$ cat src/rtl/audio_pkg.sv
// audio_pkg: types shared by the audio stream scheduler and the processing
// datapath.
//   AUDIO_DW      default sample width per channel
//   sched_state_t scheduler FSM state (IDLE / SEND / WAIT)
//   stereo_t      one stereo sample {left, right} at the default width
package audio_pkg;

  localparam int unsigned AUDIO_DW = 24;

  typedef enum logic [1:0] {
    IDLE = 2'd0,
    SEND = 2'd1,
    WAIT = 2'd2
  } sched_state_t;

  typedef struct packed {
    logic [AUDIO_DW-1:0] left;
    logic [AUDIO_DW-1:0] right;
  } stereo_t;

endpackage

$ cat src/rtl/sample_fifo.sv
// sample_fifo: synchronous FIFO for stereo samples (2*DW bits per entry).
//   clk, rst_n       clock, asynchronous active-low reset
//   push, push_data  write one entry (ignored when full)
//   pop              drop the head entry (ignored when empty)
//   head             current head entry, read combinationally from storage
//   count            number of stored entries (0..DEPTH)
//   full, empty      status flags
module sample_fifo #(
  parameter int unsigned DW    = 24,
  parameter int unsigned DEPTH = 4
) (
  input  logic                       clk,
  input  logic                       rst_n,
  input  logic                       push,
  input  logic [2*DW-1:0]            push_data,
  input  logic                       pop,
  output logic [2*DW-1:0]            head,
  output logic [$clog2(DEPTH):0]     count,
  output logic                       full,
  output logic                       empty
);

  localparam int unsigned AW = $clog2(DEPTH);
  localparam int unsigned CW = AW + 1;

  logic [2*DW-1:0] mem [DEPTH];
  logic [AW-1:0]   wr_ptr;
  logic [AW-1:0]   rd_ptr;
  logic            do_push;
  logic            do_pop;

  assign full    = (count == CW'(DEPTH));
  assign empty   = (count == '0);
  assign do_push = push & ~full;
  assign do_pop  = pop & ~empty;
  assign head    = mem[rd_ptr];

  // DEPTH is a power of two, so the pointers wrap by natural overflow.
  always_ff @(posedge clk or negedge rst_n) begin
    if (!rst_n) begin
      wr_ptr <= '0;
      rd_ptr <= '0;
      count  <= '0;
      for (int unsigned i = 0; i < DEPTH; i++) mem[i] <= '0;
    end else begin
      if (do_push) begin
        mem[wr_ptr] <= push_data;
        wr_ptr      <= wr_ptr + 1'b1;
      end
      if (do_pop) rd_ptr <= rd_ptr + 1'b1;
      case ({do_push, do_pop})
        2'b10:   count <= count + 1'b1;
        2'b01:   count <= count - 1'b1;
        default: count <= count;
      endcase
    end
  end

endmodule

$ cat src/rtl/audio_stream_sched.sv
// audio_stream_sched: moves stereo samples codec -> datapath -> output FIFO
// -> codec, with at most one sample in flight through the datapath.
//   CLOCK_50, reset         clock, asynchronous active-low reset
//   enable                  start new samples (0 finishes the one in flight)
//   read_ready/read         codec input handshake, readdata_* input sample
//   write_ready/write       codec output handshake, writedata_* = FIFO head
//   proc_valid/proc_ready   sample offer to datapath on proc_*
//   res_valid/res_ready     result from datapath on res_*
//   busy                    a sample is in flight
//   underrun_cnt            saturating count of starved write slots
module audio_stream_sched
  import audio_pkg::*;
#(
  parameter int unsigned DW         = 24,
  parameter int unsigned FIFO_DEPTH = 4,
  parameter int unsigned CNT_W      = 16
) (
  input  logic             CLOCK_50,
  input  logic             reset,
  input  logic             enable,
  input  logic             read_ready,
  output logic             read,
  input  logic [DW-1:0]    readdata_left,
  input  logic [DW-1:0]    readdata_right,
  input  logic             write_ready,
  output logic             write,
  output logic [DW-1:0]    writedata_left,
  output logic [DW-1:0]    writedata_right,
  output logic             proc_valid,
  input  logic             proc_ready,
  output logic [DW-1:0]    proc_left,
  output logic [DW-1:0]    proc_right,
  input  logic             res_valid,
  output logic             res_ready,
  input  logic [DW-1:0]    res_left,
  input  logic [DW-1:0]    res_right,
  output logic             busy,
  output logic [CNT_W-1:0] underrun_cnt
);

  sched_state_t                  state;
  logic                          fifo_push;
  logic                          fifo_full;
  logic                          fifo_empty;
  logic [2*DW-1:0]               fifo_head;
  logic [$clog2(FIFO_DEPTH):0]   fifo_count;

  // read is combinational from IDLE, and IDLE is also the reset state, so it
  // is qualified with reset to keep the pulse off while reset is held.
  assign read       = reset & (state == IDLE) & enable & read_ready & ~fifo_full;
  assign proc_valid = (state == SEND);
  assign res_ready  = (state == WAIT);
  assign busy       = (state != IDLE);
  assign fifo_push  = res_valid & res_ready;
  assign write      = write_ready & ~fifo_empty;

  assign writedata_left  = fifo_head[2*DW-1:DW];
  assign writedata_right = fifo_head[DW-1:0];

  sample_fifo #(
    .DW    (DW),
    .DEPTH (FIFO_DEPTH)
  ) u_fifo (
    .clk       (CLOCK_50),
    .rst_n     (reset),
    .push      (fifo_push),
    .push_data ({res_left, res_right}),
    .pop       (write),
    .head      (fifo_head),
    .count     (fifo_count),
    .full      (fifo_full),
    .empty     (fifo_empty)
  );

  always_ff @(posedge CLOCK_50 or negedge reset) begin
    if (!reset) begin
      state      <= IDLE;
      proc_left  <= '0;
      proc_right <= '0;
    end else begin
      case (state)
        IDLE: if (read) begin
          state      <= SEND;
          proc_left  <= readdata_left;
          proc_right <= readdata_right;
        end
        SEND:    if (proc_ready) state <= WAIT;
        WAIT:    if (res_valid)  state <= IDLE;
        default: state <= IDLE;
      endcase
    end
  end

  always_ff @(posedge CLOCK_50 or negedge reset) begin
    if (!reset) begin
      underrun_cnt <= '0;
    end else if (enable && write_ready && fifo_empty && (underrun_cnt != '1)) begin
      underrun_cnt <= underrun_cnt + 1'b1;
    end
  end

endmodule

$ cat config.mk
export PLATFORM = asap7
export DESIGN_NAME = audio_stream_sched
export DESIGN_NICKNAME = d
export VERILOG_FILES = /design/src/rtl/audio_pkg.sv /design/src/rtl/sample_fifo.sv /design/src/rtl/audio_stream_sched.sv
export SDC_FILE = /design/constraint.sdc
export NUM_CORES = 1
export LEC_CHECK = 0
export BUFFER_PORTS_ARGS = -buffer_cell BUFx2_ASAP7_75t_R
export CAP_MARGIN = 10
export CORE_MARGIN = 1
export CORE_UTILIZATION = 54
export CORNER = TC
export CTS_BUF_LIST = BUFx4_ASAP7_75t_R BUFx8_ASAP7_75t_R
export DETAILED_ROUTE_END_ITERATION = 7
export PLACE_DENSITY_LB_ADDON = 0.15
export SETUP_SLACK_MARGIN = 15.0
export SLEW_MARGIN = 25
export SYNTH_ARGS = -nofsm -noshare
export SYNTH_HDL_FRONTEND = slang
export SYNTH_HIERARCHICAL = 1
export SYNTH_MINIMUM_KEEP_SIZE = 0
export SYNTH_SLANG_ARGS = --single-unit
$ cat constraint.sdc
# times in ps, capacitances in fF
create_clock -name CLOCK_50 -period 590 [get_ports CLOCK_50]
set_input_delay 29.5 -clock CLOCK_50 [delete_from_list [all_inputs] [get_ports CLOCK_50]]
set_output_delay 29.5 -clock CLOCK_50 [all_outputs]
set_load 0.5 [all_outputs]
$ cat asap7_excerpts/config.mk
# Some lines of asap7/config.mk
# The design's config.mk overrides what is set with ?=.
export DONT_USE_CELLS          = *x1p*_ASAP7* *xp*_ASAP7*
export DONT_USE_CELLS          += SDF* ICG*
export IO_PLACER_H             ?= M4
export IO_PLACER_V             ?= M5
export PLACE_DENSITY ?= 0.60
export MIN_ROUTING_LAYER       ?= M2
export MIN_CLK_ROUTING_LAYER   ?= M4
export MAX_ROUTING_LAYER       ?= M7
$ cat asap7_excerpts/tech.lef
# Some lines of asap7/lef/asap7_tech_1x_201209.lef
LAYER M2
  TYPE ROUTING ;
  DIRECTION HORIZONTAL ;
  WIDTH 0.018 ;
  PITCH 0.045 0.036 ;
END M2
LAYER M3
  TYPE ROUTING ;
  DIRECTION VERTICAL ;
  PITCH 0.036 ;
  WIDTH 0.018 ;
END M3
LAYER M4
  TYPE ROUTING ;
  DIRECTION HORIZONTAL ;
  PITCH 0.048 ;
  WIDTH 0.024 ;
END M4
LAYER M5
  TYPE ROUTING ;
  DIRECTION VERTICAL ;
  PITCH 0.048 ;
  WIDTH 0.024 ;
END M5
LAYER M6
  TYPE ROUTING ;
  DIRECTION HORIZONTAL ;
  PITCH 0.064 ;
  WIDTH 0.032 ;
END M6
LAYER M7
  TYPE ROUTING ;
  DIRECTION VERTICAL ;
  PITCH 0.064 ;
  WIDTH 0.032 ;
  TYPE ROUTING ;
  DIRECTION VERTICAL ;
END M7
# Some lines of asap7/lef/asap7sc7p5t_28_R_1x_220121a.lef
SITE asap7sc7p5t
  CLASS CORE ;
  SIZE 0.054 BY 0.270 ;
END asap7sc7p5t
$ cat asap7_excerpts/setRC.tcl
# Some lines of asap7/setRC.tcl
# Resistance in kohm and capacitance in fF, per um of wire. Final timing uses extracted values instead.
set_layer_rc -layer M2 -resistance 4.62311E-02 -capacitance 1.84542E-01
set_layer_rc -layer M3 -resistance 3.63251E-02 -capacitance 1.53955E-01
set_layer_rc -layer M4 -resistance 2.03083E-02 -capacitance 1.89434E-01
set_layer_rc -layer M5 -resistance 1.93005E-02 -capacitance 1.71593E-01
set_layer_rc -layer M6 -resistance 1.18619E-02 -capacitance 1.76146E-01
set_layer_rc -layer M7 -resistance 1.25311E-02 -capacitance 1.47030E-01
set_wire_rc -signal -resistance 3.23151E-02 -capacitance 1.73323E-01
set_wire_rc -clock -resistance 5.13971E-02 -capacitance 1.44549E-01
$ cat asap7_excerpts/cells.lib
/* An excerpt, not the whole library; the values are those that the flow read. It holds, for a
   selection of cell families, the type with the most total area after synthesis of run 1. It also
   covers part of the worst setup path after synthesis of run 1. Some of that path's arcs have their
   delay table, with only the index points near the path's slews and loads. Further tables are
   examples, with their first few index points only. Units and nominal conditions, the same in each
   file, are given once. Everything else is left out. */
/* asap7/lib/NLDM/asap7sc7p5t_AO_RVT_TT_nldm_211120.lib.gz */
library (asap7sc7p5t_AO_RVT_TT_nldm_211120) {
  delay_model : table_lookup;
  capacitive_load_unit (1,ff);
  leakage_power_unit : "1pW";
  time_unit : "1ps";
  voltage_unit : "1V";
  nom_temperature : 25;
  nom_voltage : 0.7;
  operating_conditions (PVT_0P7V_25C) {
    process : 1;
    temperature : 25;
    voltage : 0.7;
  }
  lu_table_template (delay_template_7x7_x1) {
    variable_1 : input_net_transition;
    variable_2 : total_output_net_capacitance;
  }
  power_lut_template (power_template_7x7_x1) {
    variable_1 : input_transition_time;
    variable_2 : total_output_net_capacitance;
  }
  cell (AO21x1_ASAP7_75t_R) {
    area : 0.08748;
    leakage_power () {
      value : 121.333;
    }
    pin (Y) {
      direction : output;
      function : "(A1 * A2) + (B)";
      timing () {
        related_pin : "A2";
        timing_sense : positive_unate;
        timing_type : combinational;
        cell_rise (delay_template_7x7_x1) {
          index_1 ("20, 40");
          index_2 ("0.72, 1.44");
          values ( \
            "21.2231, 24.5057", \
            "25.2341, 28.6033" \
          );
        }
      }
      internal_power () {
        related_pin : "B";
        when : "(!A1 * !A2)";
        rise_power (power_template_7x7_x1) {
          index_1 ("5, 10, 20");
          index_2 ("0.72, 1.44");
          values ( \
            "0.101072, 0.105126", \
            "0.096912, 0.100737", \
            "0.092836, 0.0960597" \
          );
        }
      }
    }
    pin (A1) {
      direction : input;
      capacitance : 0.556025;
      rise_capacitance : 0.556025;
      fall_capacitance : 0.547479;
    }
    pin (A2) {
      direction : input;
      capacitance : 0.57002;
      rise_capacitance : 0.57002;
      fall_capacitance : 0.56961;
    }
    pin (B) {
      direction : input;
      capacitance : 0.570737;
      rise_capacitance : 0.56451;
      fall_capacitance : 0.570737;
    }
  }
}
/* asap7/lib/NLDM/asap7sc7p5t_INVBUF_RVT_TT_nldm_220122.lib.gz */
library (asap7sc7p5t_INVBUF_RVT_TT_nldm_211120) {
  lu_table_template (delay_template_7x7_x1) {
    variable_1 : input_net_transition;
    variable_2 : total_output_net_capacitance;
  }
  cell (BUFx4f_ASAP7_75t_R) {
    area : 0.11664;
    pin (Y) {
      direction : output;
      function : "A";
      timing () {
        related_pin : "A";
        timing_sense : positive_unate;
        timing_type : combinational;
        cell_rise (delay_template_7x7_x1) {
          index_1 ("10, 20");
          index_2 ("5.76, 11.52, 23.04");
          values ( \
            "21.4667, 27.5154, 39.1462", \
            "24.7324, 30.7449, 42.3014" \
          );
        }
      }
    }
    pin (A) {
      direction : input;
      capacitance : 1.00419;
      rise_capacitance : 1.00419;
      fall_capacitance : 1.00375;
    }
  }
  cell (INVx1_ASAP7_75t_R) {
    area : 0.04374;
    leakage_power () {
      value : 51.1588;
    }
    pin (Y) {
      direction : output;
      function : "!A";
      timing () {
        related_pin : "A";
        timing_sense : negative_unate;
        timing_type : combinational;
        cell_rise (delay_template_7x7_x1) {
          index_1 ("10, 20, 40");
          index_2 ("0.72, 1.44, 2.88");
          values ( \
            "8.69936, 11.6159, 17.3129", \
            "11.5932, 15.2686, 21.1646", \
            "15.6899, 20.6986, 28.2361" \
          );
        }
      }
    }
    pin (A) {
      direction : input;
      capacitance : 0.619928;
      rise_capacitance : 0.619928;
      fall_capacitance : 0.619647;
    }
  }
}
/* asap7/lib/NLDM/asap7sc7p5t_SEQ_RVT_TT_nldm_220123.lib */
library (asap7sc7p5t_SEQ_RVT_TT_nldm_220123) {
  lu_table_template (delay_template_7x7) {
    variable_1 : input_net_transition;
    variable_2 : total_output_net_capacitance;
  }
  power_lut_template (passive_power_template_7x1) {
    variable_1 : input_transition_time;
  }
  cell (DFFASRHQNx1_ASAP7_75t_R) {
    area : 0.37908;
    leakage_power () {
      value : 288.555;
    }
    pin (QN) {
      direction : output;
      function : "IQN";
      timing () {
        related_pin : "CLK";
        timing_sense : non_unate;
        timing_type : rising_edge;
        cell_fall (delay_template_7x7) {
          index_1 ("5, 10, 20");
          index_2 ("1.44, 2.88, 5.76, 11.52");
          values ( \
            "58.133, 67.2161, 80.6453, 102.26", \
            "59.8579, 68.9454, 82.3745, 103.994", \
            "63.2169, 72.3062, 85.7377, 107.359" \
          );
        }
      }
    }
    pin (CLK) {
      direction : input;
      capacitance : 0.462899;
      rise_capacitance : 0.462899;
      fall_capacitance : 0.461096;
      internal_power () {
        when : "(!D * !RESETN * !SETN * !QN)";
        rise_power (passive_power_template_7x1) {
          index_1 ("5, 10");
          values ( \
            "0.267014, 0.264108" \
          );
        }
      }
    }
    pin (D) {
      direction : input;
      capacitance : 0.561679;
      rise_capacitance : 0.561679;
      fall_capacitance : 0.558755;
    }
    pin (RESETN) {
      direction : input;
      capacitance : 0.73979;
      rise_capacitance : 0.73979;
      fall_capacitance : 0.737324;
    }
    pin (SETN) {
      direction : input;
      capacitance : 1.07945;
      rise_capacitance : 1.07724;
      fall_capacitance : 1.07945;
    }
    ff (IQN,IQNN) {
      clear : "!SETN";
      clocked_on : "CLK";
      next_state : "!D";
      preset : "!RESETN";
    }
  }
}
/* asap7/lib/NLDM/asap7sc7p5t_SIMPLE_RVT_TT_nldm_211120.lib.gz */
library (asap7sc7p5t_SIMPLE_RVT_TT_nldm_211120) {
  lu_table_template (delay_template_7x7_x1) {
    variable_1 : input_net_transition;
    variable_2 : total_output_net_capacitance;
  }
  cell (AND5x1_ASAP7_75t_R) {
    area : 0.11664;
    pin (Y) {
      direction : output;
      function : "(A * B * C * D * E)";
      timing () {
        related_pin : "D";
        timing_sense : positive_unate;
        timing_type : combinational;
        cell_rise (delay_template_7x7_x1) {
          index_1 ("10, 20, 40");
          index_2 ("5.76, 11.52");
          values ( \
            "61.2407, 84.7712", \
            "63.0427, 86.5839", \
            "66.12, 89.6583" \
          );
        }
      }
    }
    pin (A) {
      direction : input;
      capacitance : 0.515454;
      rise_capacitance : 0.513543;
      fall_capacitance : 0.515454;
    }
    pin (B) {
      direction : input;
      capacitance : 0.467662;
      rise_capacitance : 0.467662;
      fall_capacitance : 0.45698;
    }
    pin (C) {
      direction : input;
      capacitance : 0.466734;
      rise_capacitance : 0.466734;
      fall_capacitance : 0.454886;
    }
    pin (D) {
      direction : input;
      capacitance : 0.468173;
      rise_capacitance : 0.468173;
      fall_capacitance : 0.455267;
    }
    pin (E) {
      direction : input;
      capacitance : 0.505024;
      rise_capacitance : 0.505024;
      fall_capacitance : 0.491115;
    }
  }
  cell (NAND2x2_ASAP7_75t_R) {
    area : 0.1458;
    pin (Y) {
      direction : output;
      function : "(!A) + (!B)";
      timing () {
        related_pin : "A";
        timing_sense : negative_unate;
        timing_type : combinational;
        cell_rise (delay_template_7x7_x1) {
          index_1 ("40, 80, 160");
          index_2 ("2.88, 5.76");
          values ( \
            "25.2834, 32.0861", \
            "34.6813, 43.8463", \
            "47.9293, 60.3941" \
          );
        }
      }
    }
    pin (A) {
      direction : input;
      capacitance : 1.92205;
      rise_capacitance : 1.92205;
      fall_capacitance : 1.84754;
    }
    pin (B) {
      direction : input;
      capacitance : 2.03952;
      rise_capacitance : 2.03814;
      fall_capacitance : 2.03952;
    }
  }
  cell (NOR2x1_ASAP7_75t_R) {
    area : 0.08748;
    leakage_power () {
      value : 82.0628;
    }
    pin (Y) {
      direction : output;
      function : "(!A * !B)";
      timing () {
        related_pin : "B";
        timing_sense : negative_unate;
        timing_type : combinational;
        cell_fall (delay_template_7x7_x1) {
          index_1 ("10, 20, 40");
          index_2 ("1.44, 2.88");
          values ( \
            "11.5417, 16.4448", \
            "14.8341, 19.867", \
            "19.5744, 26.2043" \
          );
        }
      }
    }
    pin (A) {
      direction : input;
      capacitance : 1.00136;
      rise_capacitance : 0.963743;
      fall_capacitance : 1.00136;
    }
    pin (B) {
      direction : input;
      capacitance : 1.01718;
      rise_capacitance : 1.01718;
      fall_capacitance : 1.01471;
    }
  }
}
Cells and area after synthesis of run 1, for the excerpt's cell types
{ "synth_cell_usage": {"columns": ["cell_type", "n", "total_area_um2"], "rows": [
  ["DFFASRHQNx1", 265, 100.456],
  ["AO21x1", 329, 28.781],
  ["NOR2x1", 254, 22.220],
  ["INVx1", 174, 7.611],
  ["BUFx4f", 9, 1.050],
  ["NAND2x2", 1, 0.146],
  ["AND5x1", 1, 0.117],
  ["types not in the excerpt (30)", 312, 32.528],
  ["all cells", 1345, 192.908]
]} }

Slew, load and delay along the worst setup path after synthesis of run 1
Ideal clock, no wire load.
{ "synth_launch": {"path_kind": "register -> register", "launch_clock_arrival_ps": 0.0} }
{ "synth_arcs": {"columns": ["cell_type", "pins", "edges", "input_slew_ps", "fanout", "load_cap_fF", "arc_delay_ps"], "rows": [
  ["DFFASRHQNx1", "CLK->QN", "rise->fall", 0.0, 5, 4.52, 73.1],
  ["NAND2x2", "A->Y", "fall->rise", 48.6, 5, 3.08, 27.8],
  ["NOR2x1", "B->Y", "rise->fall", 29.4, 2, 1.63, 17.8],
  ["INVx1", "A->Y", "fall->rise", 18.6, 1, 0.47, 9.9],
  ["AND5x1", "D->Y", "rise->rise", 10.4, 1, 0.63, 40.3],
  ["BUFx3", "A->Y", "rise->rise", 16.4, 8, 4.74, 24.3],
  ["BUFx4f", "A->Y", "rise->rise", 18.2, 10, 9.30, 27.8],
  ["BUFx2", "A->Y", "rise->rise", 24.4, 10, 5.70, 32.6],
  ["AO21x1", "A2->Y", "rise->rise", 28.8, 1, 0.56, 22.3]
]} }
{ "synth_path_end": {"arrival_ps": 276.1, "required_ps": 570.8, "setup_slack_ps": 294.7} }

==> qor.yml, run 1 <==
use_m3: 0.2525
synth_most_common_cell: "AO21x1"
synthSimpleGateAreaFrac: 0.1584
hold_viol_final: 0
clkTransAtPathRegs_ps: 17
end_kind: "output port"
whs_ps: 7.932
cts_tree: "built"
status: "complete, no violations"
pwr-share-clk: 0.169
synth-xor-area-share: 0.01217
grt_pass1_vias: 14210
nNetsFinal: 2234
gr-usage-m4: 0.03882
p_comb_frac: 0.442
seqPwrFrac: 0.389
cellLeakagePower_nw: 165.6
clock-sinks: 265
die_h_um: 20.90
clk_latency_ps: 92
fin_tns_setup_ps: 0
fin_worst_skew_ps: 7.203
drc: 0
viasPerCell: 6.479
synth_top_cells_by_count: "AO21x1 (329), DFFASRHQNx1 (265), NOR2x1 (254), INVx1 (174), OA211x2 (53)"
drtIter0Drc: 393
cts_buffers: 34
ys_seq_area_frac: 0.5207
antenna_cells: 0
synth.largest_area_cell: "DFFASRHQNx1"
initial_core_util: 0.5494
cap_violations: 0
relSlewSlack: 0.1692
period_needed_ps: 474.4
finalNonFillerCells: 2292
core_um2: 351.1
die_area_um2: 436.8
place_ws_ps: 216.7
syn-instance-count: 1345
dp_cells: 1884
syn-cell-area_um2: 192.9
dr_wl_m3_mm: 2.149
synth.avg_cell_area_um2: 0.1434
p_sw_frac: 0.3316
cts_setup_buffers: 0
ant_nets: 0
period_share: 0.8040
routedLengthm2_mm: 1.472
worstPathMaxFanout: 22
yosys_warnings: 33
io_buffer_count: 219
post-dp-hpwl_mm: 2.377
drt-pass1-iter-count: 4
grt_start_max_net_pins: 105
cts_root_buf: "BUFx4"
path_class: "register to output port"
switching_power_mw: 0.9149
hold_path.class: "primary input to register"
cp_data_required_time_ps: 561
die_w_um: 20.90
grt_pass1_wl_mm: 6.877
grt.total_usage: 0.1193
drv_slew: 0
ys_async_sr_fraction: 1.000
ys_types: 37
max_freq_mhz: 2108
synth_top_area_share: 0.5207
p_per_area_nw_per_um2: 10950
clk_path_buf_depth: 3
synth_area_leaders: "DFFASRHQNx1 (52%), AO21x1 (15%), NOR2x1 (12%)"
worst_pin_slew_ps: 265.9
synth_comb_area_leader: "compound AO/OA/AOI/OAI gates"
drive_gt1_frac: 0.3389
wl_mm: 4.281
routed-wl-m4_um: 534
p_int_mw: 1.844
htreeDepth: 2
ys.flop_type: "DFFASRHQNx1"
ios: 220
start_kind: "register"
synth_seq_cells: 265
m2_usage: 0.2687
irDropWorstVdd_v: 0.004084
grt.busiest_layer: "M2"
synth_compound_area_frac: 0.2234
grt_setup_unrepaired: "no"
area_delta_synth_final_pct: 30.63
placementRows: 69
wire_per_inst_um: 1.868
cp_data_arrival_time_ps: 445
grt_overflow_total: 0
setup_viol: 0
vias: 14850
synthAdderAreaFrac: 0
final.setup.worst_slack_ps: 115.6
place_congestion: 0.5553
==> through the flow <==
stage | total power [mW] | area (um2) | util
finish | 2.759 | 252.0 | 0.7177
global route | 2.862 | 252.0 | 0.7177
floorplan | 1.934 | 204.4 | -
CTS | 2.750 | 251.9 | 0.7175
global placement | 2.168 | 217.4 | 0.6192
detailed placement | 2.181 | 217.4 | 0.6192
==> per-layer routing <==
layer,vias to the layer above,part of all wire
M7,-,0
M6,0,0
M5,0,0.029
M4,149,0.12
M3,1007,0.50
M2,8056,0.34
M1,5639,-
==> path summary, 6_finish.rpt <==
kind	end	startpoint	slack [ps]	cells past startpoint
max	read	u_fifo/count[0]	116	6
min in group asynchronous	u_fifo/mem[93]	reset	9	5
max in group asynchronous	u_fifo/mem[7]	reset	482	5
min reg2reg	underrun_cnt[6]	underrun_cnt[6]	64	1
min	proc_right[11]	readdata_right[11]	8	5
max reg2reg	proc_right[2]	u_fifo/count[0]	159	8
==> timing repair <==
item	in CTS	in global routing
hold endpoints to repair	332	5
endpoints found under the setup margin	0	0
hold buffers	348	1
==> cells by family (layout without fill, tap and decap cells) <==
group,Yosys count,count (layout)
AO/OA/AOI/OAI,451,451
AND/OR/NAND/NOR,344,344
buffers and inverters,269,815
flip-flops,265,265
XOR/XNOR,14,14
other,2,265
==> placed cells by master, fill, tap and decap left out, types with 3 or more instances in the layout <==
| cell type | Yosys | final |
|---|---|---|
| BUFx2 | 52 | 566 |
| AO21x1 | 329 | 329 |
| DFFASRHQNx1 | 265 | 265 |
| TIEHIx1 | 2 | 265 |
| NOR2x1 | 254 | 254 |
| INVx1 | 174 | 173 |
| OA211x2 | 53 | 53 |
| NAND2x1 | 51 | 51 |
| AOI21x1 | 51 | 51 |
| BUFx8 | 0 | 43 |
| BUFx4 | 0 | 13 |
| AO21x2 | 9 | 9 |
| OR3x1 | 8 | 8 |
| BUFx3 | 24 | 8 |
| AND3x1 | 7 | 7 |
| XNOR2x1 | 7 | 7 |
| XNOR2x2 | 6 | 6 |
| AND2x2 | 5 | 5 |
| OR4x1 | 5 | 5 |
| INVx2 | 0 | 5 |
| BUFx6f | 7 | 5 |
| OR2x2 | 3 | 3 |
==> final cells by class <==
cell class              count  area, um2
inverters                 174      7.625
flip-flops and latches    265      100.5
repair buffers            582      43.24
well taps                 138      4.024
multi-input cells         809      76.01
tie cells                 265      11.59
clock buffers              54      8.500
fillers                  1794      99.10
clock inverters             5     0.5540
==> critical path, cell delays in order, from the launching register on <==
cell and delay [ps]:
DFFASRHQNx1 80, NAND2x2 31, NOR2x1 19, INVx1 14
AND5x1 104, BUFx3 67, BUFx2 31
==> power by group through the flow <==
stage          logic [mW]  registers, mW  clock network (mW)
2_1_floorplan       0.878           1.06                   0
3_3_place_gp         1.09           1.08                   0
3_5_place_dp         1.10           1.08                   0
4_1_cts              1.21           1.07               0.468
5_1_grt              1.29           1.09               0.488
6_report             1.22           1.07               0.467
==> registers in the layout, summed over array words and instances, names as in the netlist <==
register,count
proc_left,24
underrun_cnt,16
u_fifo/mem,192
state,2
proc_right,24
u_fifo/rd_ptr,2
u_fifo/count,3
u_fifo/wr_ptr,2
Power figures use the tool's default switching activity.
==> run 2, diff against run 1 <==
==> constraint.sdc (replaced) <==
# times in ps, capacitances in fF
create_clock -name CLOCK_50 -period 490 [get_ports CLOCK_50]
set_input_delay 24.5 -clock CLOCK_50 [delete_from_list [all_inputs] [get_ports CLOCK_50]]
set_output_delay 24.5 -clock CLOCK_50 [all_outputs]
set_load 0.5 [all_outputs]
==> run 2 against run 1 <==
  * Total power is 22% higher
  * Clock power grew 17%
  * Cell area grew 3.6%
  * Final cell count increased by 4.7%
  * Clock-buffer cell count decreased by 1
  * Critical path depth shrank 1
  * Combinational power increased by 25%
==> qor.yml, run 2 (synthesis gave the netlist of run 1 again) <==
status: "complete, no violations"  # unchanged
largest_reg_flops: 192  # unchanged
die_area_um2: 436.8  # unchanged
cp_data_arrival_time_ps: 427  # was 445 ps
drtIter0Drc: 333  # was 393
dr_wl_m3_mm: 2.457  # was 2.149 mm
path_class: "register to output port"  # unchanged
fin_tns_setup_ps: 0  # unchanged
start_kind: "register"  # unchanged
cp_data_required_time_ps: 466  # was 561 ps
drt-pass1-iter-count: 4  # unchanged
grt_pass1_wl_mm: 7.069  # was 6.877 mm
top_regs: "u_fifo/mem x192, proc_left x24, proc_right x24"  # unchanged
clock-sinks: 265  # unchanged
die_h_um: 20.90  # unchanged
cts_tree: "built"  # unchanged
worst-path-buf-inv: 3  # unchanged
grt.total_usage: 0.1211  # was 0.1193
viasPerCell: 6.611  # was 6.479
regArea_um2: 100.5  # unchanged
vias: 15870  # was 14,850
postLayoutCoreUtil: 0.7434  # was 0.7177
clk_latency_ps: 104  # was 92 ps
drc: 0  # unchanged
setup_viol: 0  # unchanged
placementRows: 69  # unchanged
worst_pin_slew_ps: 215.8  # was 265.9 ps
antenna_cells: 0  # unchanged
post-dp-hpwl_mm: 2.351  # was 2.377 mm
final_cell_mix: "BUFx2 (671), AO21x1 (329), DFFASRHQNx1 (265), TIEHIx1 (265), NOR2x1 (254)"  # was BUFx2 (566), AO21x1 (329), DFFASRHQNx1 (265), TIEHIx1 (265), NOR2x1 (254)
irDropWorstVdd_v: 0.004270  # was 0.004084 V
clkTransAtPathRegs_ps: 18  # was 17 ps
grt_pass1_vias: 14530  # was 14,210
routedLengthm2_mm: 1.491  # was 1.472 mm
path_cells: "BUFx6f, BUFx24, OA211x2, AO21x1, BUFx2"  # was NAND2x2, NOR2x1, INVx1, AND5x1, BUFx3, BUFx2
cellLeakagePower_nw: 175.8  # was 165.6 nW
grt_start_max_net_pins: 135  # was 105
clk_path_buf_depth: 3  # unchanged
area_delta_synth_final_pct: 35.30  # was 30.63%
top_register: "u_fifo/mem"  # unchanged
hold_viol_final: 0  # unchanged
cts_setup_buffers: 0  # unchanged
relSlewSlack: 0.3257  # was 0.1692
period_share: 0.9208
cp_slowest_cell: "DFFASRHQNx1"  # was AND5x1
routed-wl-m4_um: 664  # was 534 um
end_kind: "output port"  # unchanged
core_um2: 351.1  # unchanged
hold_path.class: "primary input to register"  # unchanged
grt_setup_unrepaired: "no"  # unchanged
period_needed_ps: 451.2
cap_violations: 0  # unchanged
initial_core_util: 0.5494  # unchanged
layout_commonest_cell: "BUFx2"  # unchanged
ant_nets: 0  # unchanged
cts_root_buf: "BUFx4"  # unchanged
nFillCells: 1586  # was 1,794
place_congestion: 0.5594  # was 0.5553
htreeDepth: 1  # was 2
cts_hold_buf: 391  # was 348
wire_per_inst_um: 1.980  # was 1.868 um
cpPeakStageDelay_ps: 69  # was 104 ps
worstPathMaxFanout: 57  # was 22
drive_gt1_frac: 0.3705  # was 0.3389
io_buffer_count: 219  # unchanged
fin_worst_skew_ps: 9.187  # was 7.203 ps
max_freq_mhz: 2216
drv_slew: 0  # unchanged
cts_buffers: 31  # was 34
ios: 220  # unchanged
crit_family: "buffers and inverters"  # was simple AND/OR/NAND/NOR gates
die_w_um: 20.90  # unchanged
multiInputGateArea_um2: 76.01  # unchanged
p_per_area_nw_per_um2: 12870  # was 10,950 nW/um2
grt_overflow_total: 0  # unchanged
nNetsFinal: 2340  # was 2,234
wl_mm: 4.752  # was 4.281 mm
==> run 2: final timing paths <==
kind                              startpoint           endpoint  slack, ps  depth (start not counted)
setup / recovery            u_fifo/rd_ptr[0]  writedata_left[8]         39                          5
hold / removal             readdata_right[0]      proc_right[0]          8                          6
setup reg to reg                    state[1]     u_fifo/mem[65]        100                          8
hold reg to reg              underrun_cnt[6]    underrun_cnt[6]         63                          1
max in group asynchronous              reset     u_fifo/mem[67]        335                          8
min in group asynchronous              reset   underrun_cnt[13]          8                          6
==> run 2: report_power, final <==
group	leakage [nW]	internal [mW]	switching [mW]
sequential	49.2	1.05	0.241
combinational	116	0.869	0.655
clock	11.0	0.313	0.232
total	176	2.23	1.13
==> run 2: layout make-up <==
| class | count | share of cell area |
|---|---|---|
| clock buffers | 53 | 0.03106 |
| clock inverters | 5 | 0.001173 |
| inverters | 174 | 0.02922 |
| multi-input cells | 809 | 0.2912 |
| flip-flops and latches | 265 | 0.3849 |
| well taps | 138 | 0.01542 |
| tie cells | 265 | 0.04441 |
| repair buffers | 691 | 0.2026 |
==> run 2: metal layers <==
layer | part of all wire | global-route usage | up-vias
M3 | 0.52 | 0.2589 | 1318
M6 | 0 | 0 | 0
M5 | 0.029 | 0.02251 | 0
M2 | 0.31 | 0.2711 | 8533
M4 | 0.14 | 0.03918 | 165
M7 | 0 | 0 | -
M1 | - | - | 5850
==> run 2: tightest hold or removal path, stage by stage <==
cell    delay [ps]
BUFx2           15
BUFx2           17
BUFx2           17
BUFx2           17
AO21x1          19
BUFx2           18
==> run 2: per-stage QoR <==
stage          total power, mW  area, um2  std cells  hold WS, ps  setup slack (ps)
2_1_floorplan            2.328      204.4       1608        3.337             194.7
3_3_place_gp             2.608      217.4       1883        38.38             144.0
3_5_place_dp             2.624      217.4       1883        42.42             135.2
4_1_cts                  3.292      254.5       2332       -39.23             51.31
5_1_grt                  3.475      261.0       2400        1.421             31.97
6_report                 3.360      261.0       2400        7.599             38.79
==> run 3, diff against run 2 <==
--- a/config.mk
+++ b/config.mk
@@ -8,7 +8,7 @@
 export BUFFER_PORTS_ARGS = -buffer_cell BUFx2_ASAP7_75t_R
 export CAP_MARGIN = 10
 export CORE_MARGIN = 1
-export CORE_UTILIZATION = 54
+export CORE_UTILIZATION = 40
 export CORNER = TC
 export CTS_BUF_LIST = BUFx4_ASAP7_75t_R BUFx8_ASAP7_75t_R
 export DETAILED_ROUTE_END_ITERATION = 7
==> run 3 against run 2 <==
  * Total power down 1.1%
  * Combinational power fell by 4%
  * Non-clock buffer count decreased by 120
  * Clock power is 4% higher
  * Die area rose by 31%
  * Sequential power about the same
  * Critical path depth is 1 higher
  * Setup slack gained 15 ps
  * Utilization fell by 22 points
  * Worst hold slack got worse by 4.4 ps
  * Critical path type unchanged
  * Critical endpoint is now read
  * Largest cell class unchanged
==> qor.yml, run 3 (synthesis gave the netlist of run 1 again) <==
ios: 220  # unchanged
p_per_area_nw_per_um2: 13170  # was 12,870 nW/um2
clkTransAtPathRegs_ps: 14  # was 18 ps
final.setup.worst_slack_ps: 54.04  # was 38.79 ps
clk_latency_ps: 83  # was 104 ps
cts_root_buf: "BUFx8"  # was BUFx4
worstPathMaxFanout: 98  # was 57
drc: 0  # unchanged
grt_setup_unrepaired: "no"  # unchanged
path_class: "register to output port"  # unchanged
fin_tns_setup_ps: 0  # unchanged
reg2reg_depth: 8  # unchanged
irDropWorstVdd_v: 0.005310  # was 0.004270 V
antenna_cells: 0  # unchanged
relSlewSlack: 0.2502  # was 0.3257
die_h_um: 23.96  # was 20.90 um
vias: 14680  # was 15,870
die_w_um: 23.96  # was 20.90 um
grt.busiest_layer: "M2"  # unchanged
period_share: 0.8897  # was 0.9208
r2r_start: "u_fifo/count[0]"  # was state[1]
initial_core_util: 0.4023  # was 0.5494
cp_data_required_time_ps: 466  # about the same
use_m3: 0.1839  # was 0.2589
drv_slew: 0  # unchanged
place_ws_ps: 136.4  # was 135.2 ps
largest_reg_flops: 192  # unchanged
io_buffer_count: 219  # unchanged
nNetsFinal: 2224  # was 2,340
grt_overflow_total: 0  # unchanged
clock-sinks: 265  # unchanged
post-dp-hpwl_mm: 2.557  # was 2.351 mm
hold_path.class: "primary input to asynchronous set/reset pin"  # was primary input to register
rr_endpoint: "proc_right[0]"  # was u_fifo/mem[65]
drtIter0Drc: 291  # was 333
power.total_mw: 3.322  # was 3.360 mW
drt-pass1-iter-count: 3  # was 4
end_kind: "output port"  # unchanged
dp_cells: 1911  # was 1,883
wire_per_inst_um: 1.910  # was 1.980 um
max_freq_mhz: 2294  # was 2216 MHz
area_delta_synth_final_pct: 30.76  # was 35.30%
grt.total_usage: 0.09207  # was 0.1211
gr-usage-m4: 0.03635  # was 0.03918
ant_nets: 0  # unchanged
setup_viol: 0  # unchanged
placementRows: 81  # was 69
hold_viol_final: 0  # unchanged
htreeDepth: 2  # was 1
cellLeakagePower_nw: 165.9  # was 175.8 nW
finalNonFillerCells: 2305  # was 2,400
grt_pass1_vias: 13930  # was 14,530
start_kind: "register"  # unchanged
grt_pass1_wl_mm: 7.001  # was 7.069 mm
core_um2: 479.5  # was 351.1 um2
worst_pin_slew_ps: 239.9  # was 215.8 ps
status: "complete, no violations"  # unchanged
drive_gt1_frac: 0.3355  # was 0.3705
die_area_um2: 574.1  # was 436.8 um2
top_regs: "u_fifo/mem x192, proc_left x24, proc_right x24"  # unchanged
layout_commonest_cell: "BUFx2"  # unchanged
final_cell_mix: "BUFx2 (550), AO21x1 (329), DFFASRHQNx1 (265), TIEHIx1 (265), NOR2x1 (254)"  # was BUFx2 (671), AO21x1 (329), DFFASRHQNx1 (265), TIEHIx1 (265), NOR2x1 (254)
cp_data_arrival_time_ps: 411  # was 427 ps
top_register: "u_fifo/mem"  # unchanged
fin_worst_skew_ps: 5.639  # was 9.187 ps
cap_violations: 0  # unchanged
grt_start_max_net_pins: 100  # was 135
m2_usage: 0.2091  # was 0.2711
cts_buffers: 35  # was 31
place_congestion: 0.5428  # was 0.5594
r2r_slack_ps: 108  # was 100 ps
cts_tree: "built"  # unchanged
period_needed_ps: 436.0  # was 451.2 ps
wl_mm: 4.403  # was 4.752 mm
viasPerCell: 6.370  # was 6.611
clk_path_buf_depth: 3  # unchanged
## run 3: cell types whose count changed in the layout (fill, tap and decap cells not counted), moves of 2 or more
cell / delta
BUFx24: -3
INVx2: -3
BUFx8: +3
INVx3: +2
BUFx3: +4
BUFx2: -121
## run 3: where the power goes
group          leakage [nW]  internal (mW)  switching, mW  total [mW]
sequential             49.2           1.05          0.241        1.29
clock                  11.6          0.332          0.234       0.565
combinational           105          0.840          0.624        1.46
total                   166           2.22           1.10        3.32
## run 3: repair_timing
action,CTS,global route
setup buffers,0,0
hold buffers,329,4
hold endpoints to repair,302,5
## run 3: how the worst max path moves through the flow
| stage | cells after the start | start | slack, ps | to |
|---|---|---|---|---|
| after detailed placement | 7 | state[1] | 136 | u_fifo/mem[68] |
| after CTS | 5 | u_fifo/rd_ptr[0] | 74 | writedata_right[5] |
| after global placement | 7 | state[1] | 143 | u_fifo/mem[65] |
| after floorplan | 8 | u_fifo/count[0] | 195 | proc_right[10] |
| final | 6 | u_fifo/count[0] | 54 | read |
| after global routing | 5 | u_fifo/rd_ptr[0] | 59 | writedata_right[5] |
## run 3: per-stage QoR
| step | util | cell area [um2] | hold slack (ps) |
|---|---|---|---|
| 2_1_floorplan | - | 204.4 | 3.337 |
| 3_3_place_gp | 0.4555 | 218.4 | 38.76 |
| 3_5_place_dp | 0.4555 | 218.4 | 38.50 |
| 4_1_cts | 0.5241 | 251.3 | 0.06097 |
| 5_1_grt | 0.5261 | 252.2 | 0.09678 |
| 6_report | 0.5261 | 252.2 | 3.249 |
## run 3: layout make-up
type | instances | area [um2]
fill | 2593 | 227.2
tap | 162 | 4.724
clock buffer | 55 | 8.529
sequential | 265 | 100.5
multi-input combinational | 809 | 76.01
inverter | 174 | 7.625
tie | 265 | 11.59
timing repair buffer | 571 | 43.04
clock inverter | 4 | 0.2770
## run 3: per-layer routing
metal / routed length (um) / share of wire
M5: 148 / 0.034
M7: 0 / 0
M2: 1721 / 0.39
M4: 421 / 0.096
M3: 2112 / 0.48
M6: 0 / 0
## run 3: worst max-delay path, stage by stage (launching register included)
cell and delay [ps]:
DFFASRHQNx1 80, NAND2x2 30, NOR2x1 19, INVx1 13
AND5x1 43, BUFx6f 45, BUFx2 47
